==> src/rtl/bcd_calc_pkg.sv <==
// Shared definitions for the BCD calculator: digit width, digit maximum,
// FSM state encoding and a wrap-around digit increment helper.
package bcd_calc_pkg;

   localparam int            BCD_W   = 4;
   localparam logic [3:0]    BCD_MAX = 4'd9;

   typedef enum logic [1:0] {
      ST_IDLE  = 2'd0,
      ST_ENTRY = 2'd1,
      ST_CALC  = 2'd2,
      ST_SHOW  = 2'd3
   } state_t;

   // 0..8 -> +1, 9 -> 0; never carries into the neighbouring digit
   function automatic logic [BCD_W-1:0] bcd_inc(input logic [BCD_W-1:0] d);
      return (d >= BCD_MAX) ? '0 : d + 4'd1;
   endfunction

endpackage

==> src/rtl/bcd_digit_alu.sv <==
// Single-digit BCD add/subtract with carry/borrow; time-shared by the
// calculator across all digit positions, least significant first.
module bcd_digit_alu
   import bcd_calc_pkg::*;
(
   input  logic [BCD_W-1:0] i_a,
   input  logic [BCD_W-1:0] i_b,
   input  logic             i_cin,
   input  logic             i_sub,
   output logic [BCD_W-1:0] o_dig,
   output logic             o_cout
);

   localparam logic [BCD_W:0] TEN = 5'd10;

   logic [BCD_W:0] w_raw;
   logic [BCD_W:0] w_adj;

   always_comb begin
      w_raw  = '0;
      w_adj  = '0;
      o_cout = 1'b0;
      if (i_sub) begin
         // wraps negative below zero; bit BCD_W flags the borrow
         w_raw = {1'b0, i_a} - {1'b0, i_b} - {{BCD_W{1'b0}}, i_cin};
         if (w_raw[BCD_W]) begin
            w_adj  = w_raw + TEN;
            o_cout = 1'b1;
         end else begin
            w_adj  = w_raw;
         end
      end else begin
         w_raw = {1'b0, i_a} + {1'b0, i_b} + {{BCD_W{1'b0}}, i_cin};
         if (w_raw > {1'b0, BCD_MAX}) begin
            w_adj  = w_raw - TEN;
            o_cout = 1'b1;
         end else begin
            w_adj  = w_raw;
         end
      end
      o_dig = w_adj[BCD_W-1:0];
   end

endmodule

==> src/rtl/bcd_calc_n.sv <==
// NDIG-digit BCD add/subtract calculator driven by debounced-free async
// buttons: operands entered digit by digit, result computed serially.
//
// state  | meaning
// IDLE   | waiting for first cal press after reset
// ENTRY  | key presses increment operand digits
// CALC   | one digit per clock through the shared digit ALU, LSD first
// SHOW   | result and sign stable; cal returns to ENTRY keeping operands
module bcd_calc_n
   import bcd_calc_pkg::*;
#(
   parameter int NDIG        = 2,
   parameter int SYNC_STAGES = 2
) (
   input  logic                        clk,
   input  logic                        rst,
   input  logic                        cal,
   input  logic                        op_sel,
   input  logic [2*NDIG-1:0]           key_inc,
   output logic [BCD_W*NDIG-1:0]       dig_a,
   output logic [BCD_W*NDIG-1:0]       dig_b,
   output logic [BCD_W*(NDIG+1)-1:0]   res,
   output logic                        neg,
   output logic [1:0]                  state,
   output logic                        busy,
   output logic                        done
);

   localparam int CNT_W = (NDIG > 1) ? $clog2(NDIG) : 1;
   localparam int KW    = 2 * NDIG;

   logic [SYNC_STAGES-1:0]         r_cal_sync;
   logic [SYNC_STAGES-1:0]         r_op_sync;
   logic [SYNC_STAGES-1:0]         r_vld;
   logic [KW-1:0]                  r_key_sync [SYNC_STAGES];
   logic                           r_cal_prev;
   logic                           r_cal_armed;
   logic [KW-1:0]                  r_key_prev;

   state_t                         r_state;
   logic [BCD_W*NDIG-1:0]          r_a;
   logic [BCD_W*NDIG-1:0]          r_b;
   logic [BCD_W*(NDIG+1)-1:0]      r_res;
   logic                           r_neg;
   logic                           r_done;
   logic                           r_op;
   logic                           r_swap;
   logic [CNT_W-1:0]               r_cnt;
   logic                           r_carry;

   logic                           w_cal_s;
   logic                           w_op_s;
   logic [KW-1:0]                  w_key_s;
   logic                           w_cal_evt;
   logic [KW-1:0]                  w_key_evt;
   logic [BCD_W-1:0]               w_x;
   logic [BCD_W-1:0]               w_y;
   logic [BCD_W-1:0]               w_sum;
   logic                           w_cout;
   logic                           w_last;

   assign w_cal_s = r_cal_sync[SYNC_STAGES-1];
   assign w_op_s  = r_op_sync[SYNC_STAGES-1];
   assign w_key_s = r_key_sync[SYNC_STAGES-1];

   // cal must be seen low after reset before its rising edge counts
   assign w_cal_evt = w_cal_s & ~r_cal_prev & r_cal_armed;
   assign w_key_evt = w_key_s & ~r_key_prev;

   always_ff @(posedge clk or negedge rst) begin
      if (!rst) begin
         r_cal_sync  <= '0;
         r_op_sync   <= '0;
         r_vld       <= '0;
         for (int i = 0; i < SYNC_STAGES; i++) r_key_sync[i] <= '0;
         r_cal_prev  <= 1'b0;
         r_key_prev  <= '0;
         r_cal_armed <= 1'b0;
      end else begin
         r_cal_sync    <= {r_cal_sync[SYNC_STAGES-2:0], cal};
         r_op_sync     <= {r_op_sync[SYNC_STAGES-2:0], op_sel};
         r_vld         <= {r_vld[SYNC_STAGES-2:0], 1'b1};
         r_key_sync[0] <= key_inc;
         for (int i = 1; i < SYNC_STAGES; i++) r_key_sync[i] <= r_key_sync[i-1];
         r_cal_prev    <= w_cal_s;
         r_key_prev    <= w_key_s;
         if (r_vld[SYNC_STAGES-1] && !w_cal_s) r_cal_armed <= 1'b1;
      end
   end

   // larger magnitude goes in as the minuend so the result is |A-B|
   always_comb begin
      w_x = '0;
      w_y = '0;
      for (int i = 0; i < NDIG; i++) begin
         if (r_cnt == CNT_W'(i)) begin
            w_x = r_swap ? r_b[BCD_W*i +: BCD_W] : r_a[BCD_W*i +: BCD_W];
            w_y = r_swap ? r_a[BCD_W*i +: BCD_W] : r_b[BCD_W*i +: BCD_W];
         end
      end
   end

   assign w_last = (r_cnt == CNT_W'(NDIG - 1));

   bcd_digit_alu u_alu (
      .i_a    (w_x),
      .i_b    (w_y),
      .i_cin  (r_carry),
      .i_sub  (r_op),
      .o_dig  (w_sum),
      .o_cout (w_cout)
   );

   always_ff @(posedge clk or negedge rst) begin
      if (!rst) begin
         r_state <= ST_IDLE;
         r_a     <= '0;
         r_b     <= '0;
         r_res   <= '0;
         r_neg   <= 1'b0;
         r_done  <= 1'b0;
         r_op    <= 1'b0;
         r_swap  <= 1'b0;
         r_cnt   <= '0;
         r_carry <= 1'b0;
      end else begin
         r_done <= 1'b0;
         case (r_state)
            ST_IDLE: begin
               if (w_cal_evt) begin
                  r_state <= ST_ENTRY;
                  r_a     <= '0;
                  r_b     <= '0;
                  r_res   <= '0;
                  r_neg   <= 1'b0;
               end
            end
            ST_ENTRY: begin
               if (w_cal_evt) begin
                  r_state <= ST_CALC;
                  r_op    <= w_op_s;
                  // packed BCD orders the same as its decimal value
                  r_swap  <= w_op_s && (r_a < r_b);
                  r_cnt   <= '0;
                  r_carry <= 1'b0;
               end else begin
                  for (int i = 0; i < NDIG; i++) begin
                     if (w_key_evt[i])
                        r_b[BCD_W*i +: BCD_W] <= bcd_inc(r_b[BCD_W*i +: BCD_W]);
                     if (w_key_evt[NDIG+i])
                        r_a[BCD_W*i +: BCD_W] <= bcd_inc(r_a[BCD_W*i +: BCD_W]);
                  end
               end
            end
            ST_CALC: begin
               for (int i = 0; i < NDIG; i++) begin
                  if (r_cnt == CNT_W'(i)) r_res[BCD_W*i +: BCD_W] <= w_sum;
               end
               r_carry <= w_cout;
               r_cnt   <= r_cnt + CNT_W'(1);
               if (w_last) begin
                  r_res[BCD_W*NDIG +: BCD_W] <= (!r_op && w_cout) ? 4'd1 : 4'd0;
                  r_state <= ST_SHOW;
                  r_neg   <= r_swap;
                  r_done  <= 1'b1;
                  r_cnt   <= '0;
                  r_carry <= 1'b0;
               end
            end
            ST_SHOW: begin
               if (w_cal_evt) begin
                  r_state <= ST_ENTRY;
                  r_res   <= '0;
                  r_neg   <= 1'b0;
               end
            end
            default: r_state <= ST_IDLE;
         endcase
      end
   end

   assign dig_a = r_a;
   assign dig_b = r_b;
   assign res   = r_res;
   assign neg   = r_neg;
   assign state = r_state;
   assign busy  = (r_state == ST_CALC);
   assign done  = r_done;

endmodule

==> config.mk <==
export PLATFORM = asap7
export DESIGN_NAME = bcd_calc_n
export DESIGN_NICKNAME = d
export VERILOG_FILES = /design/src/rtl/bcd_calc_pkg.sv /design/src/rtl/bcd_digit_alu.sv /design/src/rtl/bcd_calc_n.sv
export SDC_FILE = /design/constraint.sdc
export NUM_CORES = 1
export LEC_CHECK = 0
export ABC_CLOCK_PERIOD_IN_PS = 805
export BUFFER_PORTS_ARGS = -buffer_cell BUFx2_ASAP7_75t_R
export CORE_MARGIN = 1.5
export CORE_UTILIZATION = 50
export CORNER = WC
export CTS_BUF_LIST = BUFx4_ASAP7_75t_R BUFx8_ASAP7_75t_R BUFx16f_ASAP7_75t_R
export DETAILED_ROUTE_END_ITERATION = 10
export GPL_TIMING_DRIVEN = 0
export HOLD_SLACK_MARGIN = 10.0
export PLACE_DENSITY = 0.7
export SKIP_LAST_GASP = 1
export SLEW_MARGIN = 40
export SYNTH_ARGS = -nofsm -noshare
export SYNTH_HDL_FRONTEND = slang
export SYNTH_SLANG_ARGS = --single-unit
==> constraint.sdc <==
# times in ps, capacitances in fF
create_clock -name clk -period 805 [get_ports clk]
set_input_delay 120.75 -clock clk [delete_from_list [all_inputs] [get_ports clk]]
set_output_delay 120.75 -clock clk [all_outputs]
set_load 2 [all_outputs]
=== After elaboration in Yosys (flattened, before gate mapping) ===
Cells that the tools add are included.

* Add/subtract/negate cells: 11
* Multipliers: 0
* Divide/modulo/power cells: 0
* $lt $le $gt $ge: 6
* Eq/ne operators: 13
* Shifts and indexed selects: 0
* Muxes and demuxes: 44
* Bitwise gates (word level): 5
* Reduce and logical (&&, ||, !) cells: 19

{| class="wikitable"
|+ Operators by type and width
! kind !! count
|-
| $mux W4 || 20
|-
| $pmux W8 S2 || 2
|-
| $mux W8 || 3
|-
| $pmux W12 S2 || 1
|-
| $add A4 B1 Y4 const B || 4
|-
| $ge A4 B4 Y1 const B || 4
|-
| $ne A2 B2 Y1 const B || 8
|-
| $reduce_and A4 Y1 || 4
|-
| $mux W12 || 1
|-
| $mux W1 || 10
|-
| $reduce_and A3 Y1 || 3
|-
| $lt A8 B8 Y1 || 1
|-
| $mux W2 || 3
|-
| $pmux W1 S2 || 3
|-
| $pmux W2 S3 || 1
|-
| $reduce_bool A2 Y1 || 3
|-
| $add A4 B4 Y5 || 1
|-
| $add A5 B1 Y5 || 1
|-
| $gt A5 B4 Y1 const B || 1
|-
| $sub A4 B4 Y5 || 1
|-
| $sub A5 B1 Y5 || 1
|-
| $add A4 B4 Y4 const B || 1
|-
| $and A4 B4 Y4 || 1
|-
| $eq A2 B2 Y1 const B || 2
|-
| other kinds (12) || 18
|}

* Register bits after elaboration: 56
* Bits in latches: 0
* Memory bits (writable): 0
* Memory bits (read-only): 0
* Bits of input ports: 8
* Output and inout bits: 33
* Word-level logic and storage cells: 119
* Memories: 0

=== Logic depth before layout (Yosys ltp) ===
Gate-level depths: netlist of the first run.

* Depth after elaboration: 11
* Mapped depth: 18
* Gate-level depth less buffers: 14

=== By module ===
From an unflattened synthesis of the first run, not the netlist that was laid out.

* Cell total of the unflattened synthesis: 373
* Area total of the unflattened synthesis: 49.878 µm²

{| class="wikitable"
|+ Modules (own cells, without submodules)
! module !! instances !! cells an instance !! area an instance (µm²) !! seq. area each (µm²)
|-
| bcd_calc_n || 1 || 315 || 43.478 || 20.091
|-
| bcd_digit_alu || 1 || 58 || 6.401 || 0.000
|}

=== Least setup slack after synthesis of the first run ===
Ideal clock, no wire load.

* Kind: register to register
* Start: reg r_swap
* End: reg r_res[5] (netlist: res[5])
* Setup time: 11.0 ps
* Arrival: 828.5 ps
* Required time: 794.0 ps
* Setup slack: -34.5 ps
* Stages on the path, launching flop included: 16
* Path buffers: 3
* Period minus slack after synthesis: 839.5 ps
* Path through: DFFASRHQNx1 -> BUFx3 -> BUFx3 -> BUFx2 -> NAND2x1 -> OA211x2 -> AO21x1 -> FAx1 -> INVx1 -> MAJx2 -> MAJx2 -> FAx1 -> AND2x2 -> AO21x1 -> AO221x1 -> AO31x2

* Word-level cells in the longest chain between the ends: 9
* Elaborated cells on any way between the ends: 18
* Classes of those cells: add/sub: 6; order compare: 1; mux: 11

{| class="wikitable"
|+ RTL lines
! what !! line !! text
|-
| from (decl) || bcd_calc_n.sv:47 || <nowiki>logic r_swap;</nowiki>
|-
| from (signal assigned) || bcd_calc_n.sv:143 || <nowiki>r_swap <= w_op_s && (r_a < r_b);</nowiki>
|-
| $mux W4 (on tied branches) || bcd_calc_n.sv:97, bcd_calc_n.sv:98 ||
|-
| $mux W4 || bcd_calc_n.sv:96 || <nowiki>if (r_cnt == CNT_W'(i)) begin</nowiki>
|-
| $add A4 B4 Y5 / $sub A4 B4 Y5 (equally long branches) || bcd_digit_alu.sv:33, bcd_digit_alu.sv:25 ||
|-
| $add A5 B1 Y5 / $sub A5 B1 Y5 (equally long branches) || bcd_digit_alu.sv:33, bcd_digit_alu.sv:25 ||
|-
| $sub A4 B4 Y4, or another cell as far along || bcd_digit_alu.sv:35 || <nowiki>w_adj = w_raw - TEN;</nowiki>
|-
| $mux W4 (on tied branches) || bcd_digit_alu.sv:34, bcd_digit_alu.sv:26 ||
|-
| $mux W4 * || bcd_digit_alu.sv:23 || <nowiki>if (i_sub) begin</nowiki>
|-
| $mux W4 * || bcd_calc_n.sv:157 || <nowiki>if (r_cnt == CNT_W'(i)) r_res[BCD_W*i +: BCD_W] <= w_sum;</nowiki>
|-
| $pmux W12 S2 * || bcd_calc_n.sv:128 || <nowiki>case (r_state)</nowiki>
|-
| to (signal, indexed assignment) || bcd_calc_n.sv:157 ||
|-
| to (signal, indexed assignment) || bcd_calc_n.sv:162 || <nowiki>r_res[BCD_W*NDIG +: BCD_W] <= (!r_op && w_cout) ? 4'd1 : 4'd0;</nowiki>
|-
| to (decl) || bcd_calc_n.sv:43 || <nowiki>logic [BCD_W*(NDIG+1)-1:0] r_res;</nowiki>
|}

Mark *: on every way between the ends. The rest lies on a longest branch, timed or not. The select of a mux whose other input is x is not followed.
A chain may end at the register's enable or synchronous reset.

=== Final worst setup path of the first run ===
Same ends and word-level chain as after synthesis.

==> results of run 1 <==
-- registers in the layout (all words and copies together), names as in the netlist --
| register | cells |
|---|---|
| dig_a | 8 |
| r_key_prev | 4 |
| r_cal_prev | 1 |
| r_cal_sync | 2 |
| w_key_s | 4 |
| r_swap | 1 |
| r_vld | 2 |
| state | 2 |
| r_op_sync | 2 |
| r_key_sync | 4 |
| res | 9 |
| r_cnt | 1 |
| r_op | 1 |
| r_carry | 1 |
| dig_b | 8 |
| done | 1 |
| neg | 1 |
| r_cal_armed | 1 |
-- per-stage QoR --
stage,hold slack [ps],utilization [%],area [um^2],cells
floorplan,67.2,-,56.7,467
global route,13.2,61.1,65.0,609
detailed placement,68.2,58.7,62.4,585
finish,22.8,61.1,65.0,609
CTS,21.5,60.6,64.4,602
global placement,67.2,58.0,61.7,580
-- how the worst max path moves through the flow --
stage          startpoint  endpoint  slack [ps]  cells after the start
5_1_grt          dig_a[4]    res[6]          -2                     16
6_report           r_swap    res[5]          27                     16
3_5_place_dp        r_cnt    res[5]         -77                     16
4_1_cts            r_swap    res[5]           5                     17
2_1_floorplan       r_cnt    res[5]         0.1                     13
3_3_place_gp        r_cnt    res[5]         -76                     14
-- worst max-delay path: stages (launching register included) --
cell and delay [ps]:
DFFASRHQNx1 95, BUFx6f 39, BUFx12f 32, NAND2x1 12
OA211x2 53, AO21x2 46, FAx1 37, INVx1 25
MAJx2 44, MAJx2 45, FAx1 105, BUFx2 52
BUFx2 33, AND2x2 33, AO21x1 32, AO221x1 58
AO31x2 33
-- layer usage --
metal	global-route usage, %	routed length [um]
M7	0	0
M5	1.77	28
M6	0	0
M2	18.3	430
M3	16.4	591
M4	2.25	116
-- cells in the final DEF (no fill, tap or decap), types with 4 or more instances in the layout --
master,instances
DFFASRHQNx1,53
BUFx4,6
OA21x2,10
TIEHIx1,54
OR4x1,12
OA211x2,12
INVx1,55
AND4x1,18
BUFx3,10
NAND2x1,26
OR5x1,5
BUFx6f,6
BUFx2,81
AND2x2,14
FAx1,6
OAI21x1,9
AO21x1,41
AOI21x1,11
NOR2x1,13
BUFx12f,4
AO31x2,6
AND3x1,19
AO221x1,4
OR3x1,10
AO32x1,9
-- power by group through the flow --
stage | Sequential [W] | Clock (W) | Combinational [W]
final | 0.0000758 | 0.0000338 | 0.000387
after global routing | 0.0000766 | 0.0000365 | 0.000404
after CTS | 0.0000758 | 0.0000344 | 0.000380
after detailed placement | 0.0000780 | 0 | 0.000370
after global placement | 0.0000779 | 0 | 0.000362
after floorplan | 0.0000772 | 0 | 0.000314
-- timing repair --
action | 4_1_cts | 5_1_grt
pin swaps | 2 | 1
resized for setup | 6 | 2
setup buffers | 10 | 9
setup endpoints to repair | 8 | 6
-- final cells by class --
| class | count | area (um^2) | share of cell area [%] |
|---|---|---|---|
| multi-input cells | 253 | 27.5 | 42.4 |
| flip-flops and latches | 53 | 20.1 | 30.9 |
| repair buffers | 61 | 4.87 | 7.49 |
| plain buffers | 42 | 4.05 | 6.24 |
| inverters | 59 | 2.68 | 4.13 |
| tie cells | 57 | 2.49 | 3.84 |
| well taps | 76 | 2.22 | 3.41 |
| clock inverters | 3 | 0.525 | 0.808 |
| clock buffers | 5 | 0.510 | 0.785 |
-- logic make-up after synthesis --
group                    synth area share (%)
XOR/XNOR                                 2.12
AND/OR/NAND/NOR                          21.3
flip-flops                               37.1
AO/OA/AOI/OAI                            24.6
other                                   0.161
adder cells (fa/ha/maj)                  2.74
buffers and inverters                    12.0
==> qor.txt, run 1 <==
Clock Latency Late Sink = 89 ps
Mapped Area = 54.2 um^2
#FFs+latches synth = 53
share of the synthesized area in the top cell type = 37.1%
Reg2Reg Setup Slack = 27 ps
Port Buf Inserts = 37
Pwr Density = 7650 nW/um^2
clk sinks = 53
Synth area leader = DFFASRHQNx1
DRC Markers = 0
clock root cell = BUFx4
Post-Place Setup Slack = -76.7 ps
vias per std cell = 7.02
Pre-antenna DRT Iters = 2
WL/cell = 1.91 um
DRT Wirelength = 1170 um
Area contributors post-synth = DFFASRHQNx1 37%, AO21x1 6.8%, INVx1 4.5%
Async S/R FF share, synth = 100%
slew margin rel. = 57.2%
vias in the first global route = 3734
I/O pins = 41
startpoint type of the worst setup path = flop
Psw = 0.000239 W
CP max FO = 10
reg-to-reg endpoint = res[5]
Cells on Worst Hold Path = 1
TritonCTS clock tree = built
max cap viols = 0
fill cell count = 612
Layout area overhead = 19.9%
Hold Fails Final Rpt = 0
remaining antenna violation count = 0
fin nets = 546
# hold bufs at CTS = 0
Die Footprint = 180 um^2
Worst setup EP type = flop
H-tree Lvls = 2
Pleak = 678 nW
Layout Skew = 7.24 ps
Final Cycle Share = 96.6%
largest net degree at the start of global routing = 23
Total Power = 0.000497 W
worst vdd ir = 3.90 mV
Arr. time, crit path = 867 ps
synth warn = 1
register area share after synthesis = 37.1%
vias = 4275
Core ar. = 106 um^2
WS Path Type = reg -> reg
hpwl dp = 901 um
PnR worst setup slack = 27.2 ps
most common cell in the netlist = INVx1
first-pass GRT wire length = 1880 um
Starting Density = 51.0%
CTS Buffer Depth = 2
setup TNS = 0 ps
status = completed
Cells after Synth = 412
Tightest Pin Transition = 137 ps
fin crit period = 778 ps
Finish-stage setup viols = 0
Chip Height = 13.4 um
share of post-route cells with drive strength above 1 = 31.9%
syn avg cell area = 0.132 um^2
Die Wd = 13.4 um
Worst-path clk slew = 51 ps
Overflow after GRT = 0
share of power burned in registers = 15.3%
Overall Global Routing Usage = 7.98%
Sw Ratio = 48.2%
Num CTS Buffers = 5
routability cong. = 0.560
Top FF cell, synth = DFFASRHQNx1
n_diodes = 0
worst hold endpoint = r_key_sync[7]
Pint = 0.000257 W
row cnt = 38
Worst Min Path Start = key_inc[3]
worst r2r path cells = 16
Req. time, crit path = 894 ps
initial drt markers = 136
type of the most critical hold path = in -> reg
Combinational Power Share = 77.9%
Clk pwr share = 6.8%
maximum clock rate = 1290 MHz
pins over their slew limit = 0
most instantiated cells after synthesis = 56 x INVx1, 53 x DFFASRHQNx1, 42 x AO21x1
Yosys cell types = 43
Critical R2R Launch = r_swap
No activity file was read; power rests on OpenSTA's default activity.
==> run 2, diff against run 1 <==
--- a/config.mk
+++ b/config.mk
@@ -5,7 +5,7 @@
 export SDC_FILE = /design/constraint.sdc
 export NUM_CORES = 1
 export LEC_CHECK = 0
-export ABC_CLOCK_PERIOD_IN_PS = 805
+export ABC_CLOCK_PERIOD_IN_PS = 920
 export BUFFER_PORTS_ARGS = -buffer_cell BUFx2_ASAP7_75t_R
 export CORE_MARGIN = 1.5
 export CORE_UTILIZATION = 50
@@ -14,7 +14,8 @@
 export DETAILED_ROUTE_END_ITERATION = 10
 export GPL_TIMING_DRIVEN = 0
 export HOLD_SLACK_MARGIN = 10.0
-export PLACE_DENSITY = 0.7
+export PLACE_DENSITY = 0.67
+export RECOVER_POWER = 25
 export SKIP_LAST_GASP = 1
 export SLEW_MARGIN = 40
 export SYNTH_ARGS = -nofsm -noshare
==> constraint.sdc (replaced) <==
# times in ps, capacitances in fF
create_clock -name clk -period 920 [get_ports clk]
set_input_delay 138 -clock clk [delete_from_list [all_inputs] [get_ports clk]]
set_output_delay 138 -clock clk [all_outputs]
set_load 2 [all_outputs]
==> qor.txt, run 2 (same netlist as run 1, synthesis figures left out) <==
share of power burned in registers = 15.7% (+0.4 points)
Core ar. = 106 um^2 (unchanged)
row cnt = 38 (unchanged)
Final Non-Filler Cells = 598 (-1.8%)
first-pass GRT wire length = 1880 um (unchanged)
DRC Markers = 0 (unchanged)
Reg2Reg Setup Slack = 37 ps (+10 ps)
fin crit period = 883 ps (+105 ps)
hpwl dp = 910 um (+1.0%)
max cap viols = 0 (unchanged)
Psw = 0.000208 W (-13%)
Final Cycle Share = 96.0% (-0.63 points)
clk sinks = 53 (unchanged)
I/O pins = 41 (unchanged)
largest net degree at the start of global routing = 20 (-13%)
M4 usage = 2.03% (-0.22 points)
TritonCTS clock tree = built
RSZ-0062 raised after global routing = no
Storage cell area = 20.1 um^2 (unchanged)
clock root cell = BUFx4
CTS Buffer Depth = 2 (unchanged)
startpoint type of the worst setup path = flop
vias per std cell = 7.09 (+1.0%)
Layout area overhead = 17.6%
Pre-antenna DRT Iters = 4 (+2)
H-tree Lvls = 2 (unchanged)
Num CTS Buffers = 5 (unchanged)
Overflow after GRT = 0 (unchanged)
fin nets = 535 (-2.0%)
max reg flops = 9 (unchanged)
routing usage on M3 = 16.3% (-0.18 points)
worst vdd ir = 3.45 mV (-11%)
most common cell after layout, fill and taps aside = BUFx2
worst r2r path cells = 19 (+3)
Layout Skew = 6.96 ps (-0.276 ps)
Cells on Worst Hold Path = 1 (unchanged)
Pint = 0.000216 W (-16%)
Finish-stage setup viols = 0 (unchanged)
DRT Wirelength = 1170 um (+0.51%)
initial drt markers = 130 (-4.4%)
slew margin rel. = 54.2% (-3.0 points)
Inst Count DP = 585 (unchanged)
maximum clock rate = 1130 MHz (-12%)
Die Footprint = 180 um^2 (unchanged)
type of the most critical hold path = in -> reg
Pleak = 644 nW (-5.0%)
Hold Fails Final Rpt = 0 (unchanged)
status = completed
M2 usage in global routing = 18.9% (+0.57 points)
Worst setup EP type = flop
Chip Height = 13.4 um (unchanged)
Clk pwr share = 7.1% (+0.3 points)
Worst-path clk slew = 52 ps (about the same)
vias in the first global route = 3759 (+0.67%)
pins over their slew limit = 0 (unchanged)
Pwr Density = 6670 nW/um^2 (-13%)
Starting Density = 51.0% (unchanged)
Die Wd = 13.4 um (unchanged)
share of post-route cells with drive strength above 1 = 30.1% (-1.8 points)
Req. time, crit path = 984 ps (+89 ps)
area of the multi-input gates = 27.5 um^2 (about the same)
n_diodes = 0 (unchanged)
Arr. time, crit path = 947 ps (+80 ps)
Port Buf Inserts = 37 (unchanged)
WS Path Type = reg -> reg
Tightest Pin Transition = 147 ps (+9.65 ps)
Overall Global Routing Usage = 7.96% (-0.019 points)
Post-Route Utilization = 59.9% (-1.2 points)
fill cell count = 604 (-1.3%)
most used routing layer in global routing = M2
WL/cell = 1.96 um (+2.4%)
vias = 4240 (-0.82%)
remaining antenna violation count = 0 (unchanged)
Clock Latency Late Sink = 90 ps (about the same)
Sw Ratio = 49.0% (+0.79 points)
CP max FO = 10 (unchanged)
routability cong. = 0.553 (-1.3%)
most frequent cells in the layout = 73 x BUFx2, 56 x INVx1, 54 x TIEHIx1
Combinational Power Share = 77.2% (-0.7 points)
[run 2: changes by cell type in the layout (fill, tap and decap cells not counted), sizes merged]
| cell | previous run | this run |
|---|---|---|
| BUF | 108 | 97 |
| CKINVDC | 1 | 2 |
| INV | 61 | 60 |
[run 2: cell type report]
class,count,share of cell area (%)
Clock inverter,3,1.21
Multi-Input combinational cell,253,43.2
Sequential cell,53,31.5
Timing Repair Buffer,47,5.65
Inverter,59,4.19
Buffer,45,6.04
Tie cell,57,3.91
Clock buffer,5,0.801
Tap cell,76,3.48
[run 2: worst paths after layout]
kind / from / end
max: r_swap / res[6]
min: key_inc[0] / r_key_sync[4]
max reg2reg: r_swap / res[6]
min reg2reg: r_cal_sync[0] / r_cal_sync[1]
max in group asynchronous: rst / r_key_sync[5]
min in group asynchronous: rst / dig_a[7]
[run 2: power groups by stage]
stage	logic, W	registers, W	clock network [W]
after detailed placement	0.000323	0.0000684	0
final	0.000328	0.0000669	0.0000301
after global routing	0.000343	0.0000675	0.0000324
after floorplan	0.000274	0.0000676	0
after global placement	0.000316	0.0000682	0
after CTS	0.000324	0.0000670	0.0000305
[run 2: what timing repair did]
action	4_1_cts	5_1_grt
pin swaps	1	1
setup endpoints to repair	4	4
resized for setup	0	1
setup buffers	1	2
hold buffers	0	0
[run 2: routing by layer]
metal | up-vias | routed length [um]
M1 | 1566 | -
M2 | 2374 | 442
M3 | 268 | 596
M4 | 32 | 109
M5 | 0 | 23
M6 | 0 | 0
M7 | - | 0
[run 2: worst max-delay path, stage by stage, from the launching register on]
cell,delay (ps)
DFFASRHQNx1,92
BUFx3,41
BUFx3,49
BUFx3,51
NAND2x1,17
OA211x2,55
AO21x1,52
FAx1,42
INVx1,32
MAJx2,46
MAJx2,46
FAx1,73
BUFx2,49
BUFx2,32
BUFx2,30
AND2x2,33
NOR3x1,23
AOI21x1,24
AO32x1,38
BUFx3,25
[run 2: metrics by stage]
step	setup WS, ps	total power, W	instance area (um^2)	setup TNS [ps]	hold slack [ps]
final	36.9	0.000425	63.7	0	41.3
after floorplan	80.5	0.000341	56.6	0	67.2
after global routing	2.93	0.000443	63.7	0	33.9
after CTS	27.4	0.000422	63.6	0	39.8
after detailed placement	-9.19	0.000392	62.3	-23.4	68.2
after global placement	16.8	0.000384	61.5	0	67.4
==> run 3, diff against run 2 <==
--- a/config.mk
+++ b/config.mk
@@ -5,7 +5,7 @@
 export SDC_FILE = /design/constraint.sdc
 export NUM_CORES = 1
 export LEC_CHECK = 0
-export ABC_CLOCK_PERIOD_IN_PS = 920
+export ABC_CLOCK_PERIOD_IN_PS = 850
 export BUFFER_PORTS_ARGS = -buffer_cell BUFx2_ASAP7_75t_R
 export CORE_MARGIN = 1.5
 export CORE_UTILIZATION = 50
==> constraint.sdc (replaced) <==
# times in ps, capacitances in fF
create_clock -name clk -period 850 [get_ports clk]
set_input_delay 127.5 -clock clk [delete_from_list [all_inputs] [get_ports clk]]
set_output_delay 127.5 -clock clk [all_outputs]
set_load 2 [all_outputs]
==> qor.txt, run 3 (same netlist as run 1, synthesis figures left out) <==
PnR worst setup slack = 31.4 ps (-5.52 ps)
Num CTS Buffers = 5 (unchanged)
Die Wd = 13.4 um (unchanged)
Post-Place Setup Slack = -79.2 ps (-70.0 ps)
Pwr Density = 7220 nW/um^2 (+8.4%)
startpoint type of the worst setup path = flop
WS Path Type = reg -> reg
cell family with most CP delay = buffers and inverters
Pint = 0.000237 W (+9.8%)
max cap viols = 0 (unchanged)
clock root cell = BUFx4
placed inst area = 62.3 um^2 (unchanged)
Hold Slack = 30.7 ps (-10.6 ps)
maximum clock rate = 1220 MHz (+7.9%)
worst r2r path cells = 15 (-4)
vias in the first global route = 3758 (-0.027%)
Req. time, crit path = 939 ps (-44 ps)
max reg flops = 9 (unchanged)
fill cell count = 605 (+0.17%)
DRT M2 WL = 439 um (-0.68%)
share of power burned in registers = 15.6% (about the same)
fin area = 64.2 um^2 (+0.80%)
Chip Height = 13.4 um (unchanged)
slowest stage delay, CP = 123 ps (+30 ps)
Overflow after GRT = 0 (unchanged)
Worst setup startpoint = r_cnt
pins over their slew limit = 0 (unchanged)
remaining antenna violation count = 0 (unchanged)
status = completed
fin crit period = 819 ps (-64.5 ps)
Critical R2R Launch = r_cnt
worst-path cell chain = BUFx3, BUFx2, AO21x1, FAx1, INVx1, MAJx2, MAJx2, FAx1, BUFx3, BUFx2, BUFx2, AND2x2, AO21x1, AO221x1, AO31x2
Buf+Inv Stages, Crit Path = 6 (-2)
first-pass GRT wire length = 1870 um (-0.53%)
Layout area overhead = 18.5%
Clock Latency Late Sink = 90 ps (about the same)
CP max FO = 19 (+9)
Reg2Reg Setup Slack = 31 ps (-6 ps)
Core ar. = 106 um^2 (unchanged)
reg-to-reg endpoint = res[5]
CTS Buffer Depth = 2 (unchanged)
Hold Fails Final Rpt = 0 (unchanged)
worst vdd ir = 3.92 mV (+14%)
Total Power = 0.000464 W (+9.2%)
Pre-antenna DRT Iters = 4 (unchanged)
vias per std cell = 7.04 (-0.76%)
H-tree Lvls = 2 (unchanged)
Pleak = 655 nW (+1.7%)
clk sinks = 53 (unchanged)
fin nets = 540 (+0.93%)
crit path capture = res[5]
Sw Ratio = 48.7% (-0.28 points)
Finish-stage setup viols = 0 (unchanged)
DRC Markers = 0 (unchanged)
most common cell after layout, fill and taps aside = BUFx2
initial drt markers = 102 (-22%)
Worst-path clk slew = 52 ps (about the same)
type of the most critical hold path = in -> reg
Starting Density = 51.0% (unchanged)
vias = 4243 (+0.071%)
WL/cell = 1.93 um (-1.4%)
cell mode on critical path = BUFx2
Port Buf Inserts = 37 (unchanged)
I/O pins = 41 (unchanged)
routability cong. = 0.553 (unchanged)
most frequent cells in the layout = 75 x BUFx2, 55 x INVx1, 54 x TIEHIx1
DRT Wirelength = 1170 um (-0.60%)
Clk pwr share = 7.0% (about the same)
Layout Skew = 7.16 ps (+0.193 ps)
Psw = 0.000226 W (+8.6%)
Final Cycle Share = 96.3% (+0.32 points)
Worst setup EP type = flop
TritonCTS clock tree = built
WL M3 = 599 um (+0.50%)
slowest library cell on the worst path = DFFASRHQNx1
n_diodes = 0 (unchanged)
Overall Global Routing Usage = 7.92% (-0.046 points)
M4 routed WL = 103 um (-5.5%)
share of post-route cells with drive strength above 1 = 30.9% (+0.85 points)
row cnt = 38 (unchanged)
Combinational Power Share = 77.4% (+0.2 points)
Arr. time, crit path = 908 ps (-39 ps)
RSZ-0062 raised after global routing = no
hpwl dp = 910 um (unchanged)
slew margin rel. = 55.2% (+0.95 points)
Die Footprint = 180 um^2 (unchanged)
largest net degree at the start of global routing = 20 (unchanged)
Tightest Pin Transition = 144 ps (-3.04 ps)
Critical Path Stages = 15 (-4)
run 3: changes by cell type in the layout (fill, tap and decap cells not counted), sizes merged:
cell and delta:
BUF +5
run 3: layout make-up:
cell class / instances / area, um^2 / area share (%)
multi-input cells: 253 / 27.5 / 42.9
well taps: 76 / 2.22 / 3.45
tie cells: 57 / 2.49 / 3.88
inverters: 59 / 2.68 / 4.18
plain buffers: 42 / 3.72 / 5.79
flip-flops and latches: 53 / 20.1 / 31.3
repair buffers: 55 / 4.23 / 6.58
clock buffers: 5 / 0.510 / 0.794
clock inverters: 3 / 0.773 / 1.20
run 3: power by group through the flow:
| stage | Sequential, W | Combinational, W | Clock (W) |
|---|---|---|---|
| after global placement | 0.0000738 | 0.000342 | 0 |
| after floorplan | 0.0000731 | 0.000296 | 0 |
| after CTS | 0.0000721 | 0.000354 | 0.0000330 |
| after global routing | 0.0000730 | 0.000376 | 0.0000351 |
| after detailed placement | 0.0000740 | 0.000350 | 0 |
| final | 0.0000722 | 0.000359 | 0.0000326 |
run 3: repair_timing:
| action | in CTS | in global routing |
|---|---|---|
| resized for setup | 4 | 4 |
| hold buffers | 0 | 0 |
| pin swaps | 2 | 2 |
| cloned | 0 | 0 |
| endpoints found under the setup margin | 7 | 4 |
| setup buffers | 5 | 8 |
run 3: worst min path at each step:
stage | startpoint | endpoint | slack, ps | depth (start not counted)
5_1_grt | key_inc[3] | r_key_sync[7] | 23 | 1
3_5_place_dp | r_cal_sync[0] | r_cal_sync[1] | 68 | 1
4_1_cts | op_sel | r_op_sync[0] | 29 | 1
6_report | op_sel | r_op_sync[0] | 31 | 1
2_1_floorplan | r_cal_sync[0] | r_cal_sync[1] | 67 | 1
3_3_place_gp | r_key_sync[7] | w_key_s[3] | 67 | 1
run 3: routing by layer:
metal | global-route usage, % | share of wire (%) | vias to the layer above
M1 | - | - | 1576
M2 | 18.8 | 38 | 2381
M3 | 16.1 | 51 | 258
M4 | 2.03 | 8.8 | 28
M5 | 1.50 | 2.0 | 0
M6 | 0 | 0 | 0
M7 | 0 | 0 | -
run 3: through the flow:
stage               TNS (ps)  std cells  utilization (%)
floorplan                  0        467                -
global placement        -289        580             57.8
detailed placement      -336        585             58.5
CTS                        0        596             60.0
global route               0        603             60.4
finish                     0        603             60.4
run 3: worst register-to-register path, stage by stage (launching register included):
cell	delay (ps)
DFFASRHQNx1	123
BUFx3	47
BUFx2	67
AO21x1	70
FAx1	43
INVx1	27
MAJx2	44
MAJx2	46
FAx1	82
BUFx3	47
BUFx2	33
BUFx2	33
AND2x2	35
AO21x1	32
AO221x1	57
AO31x2	34
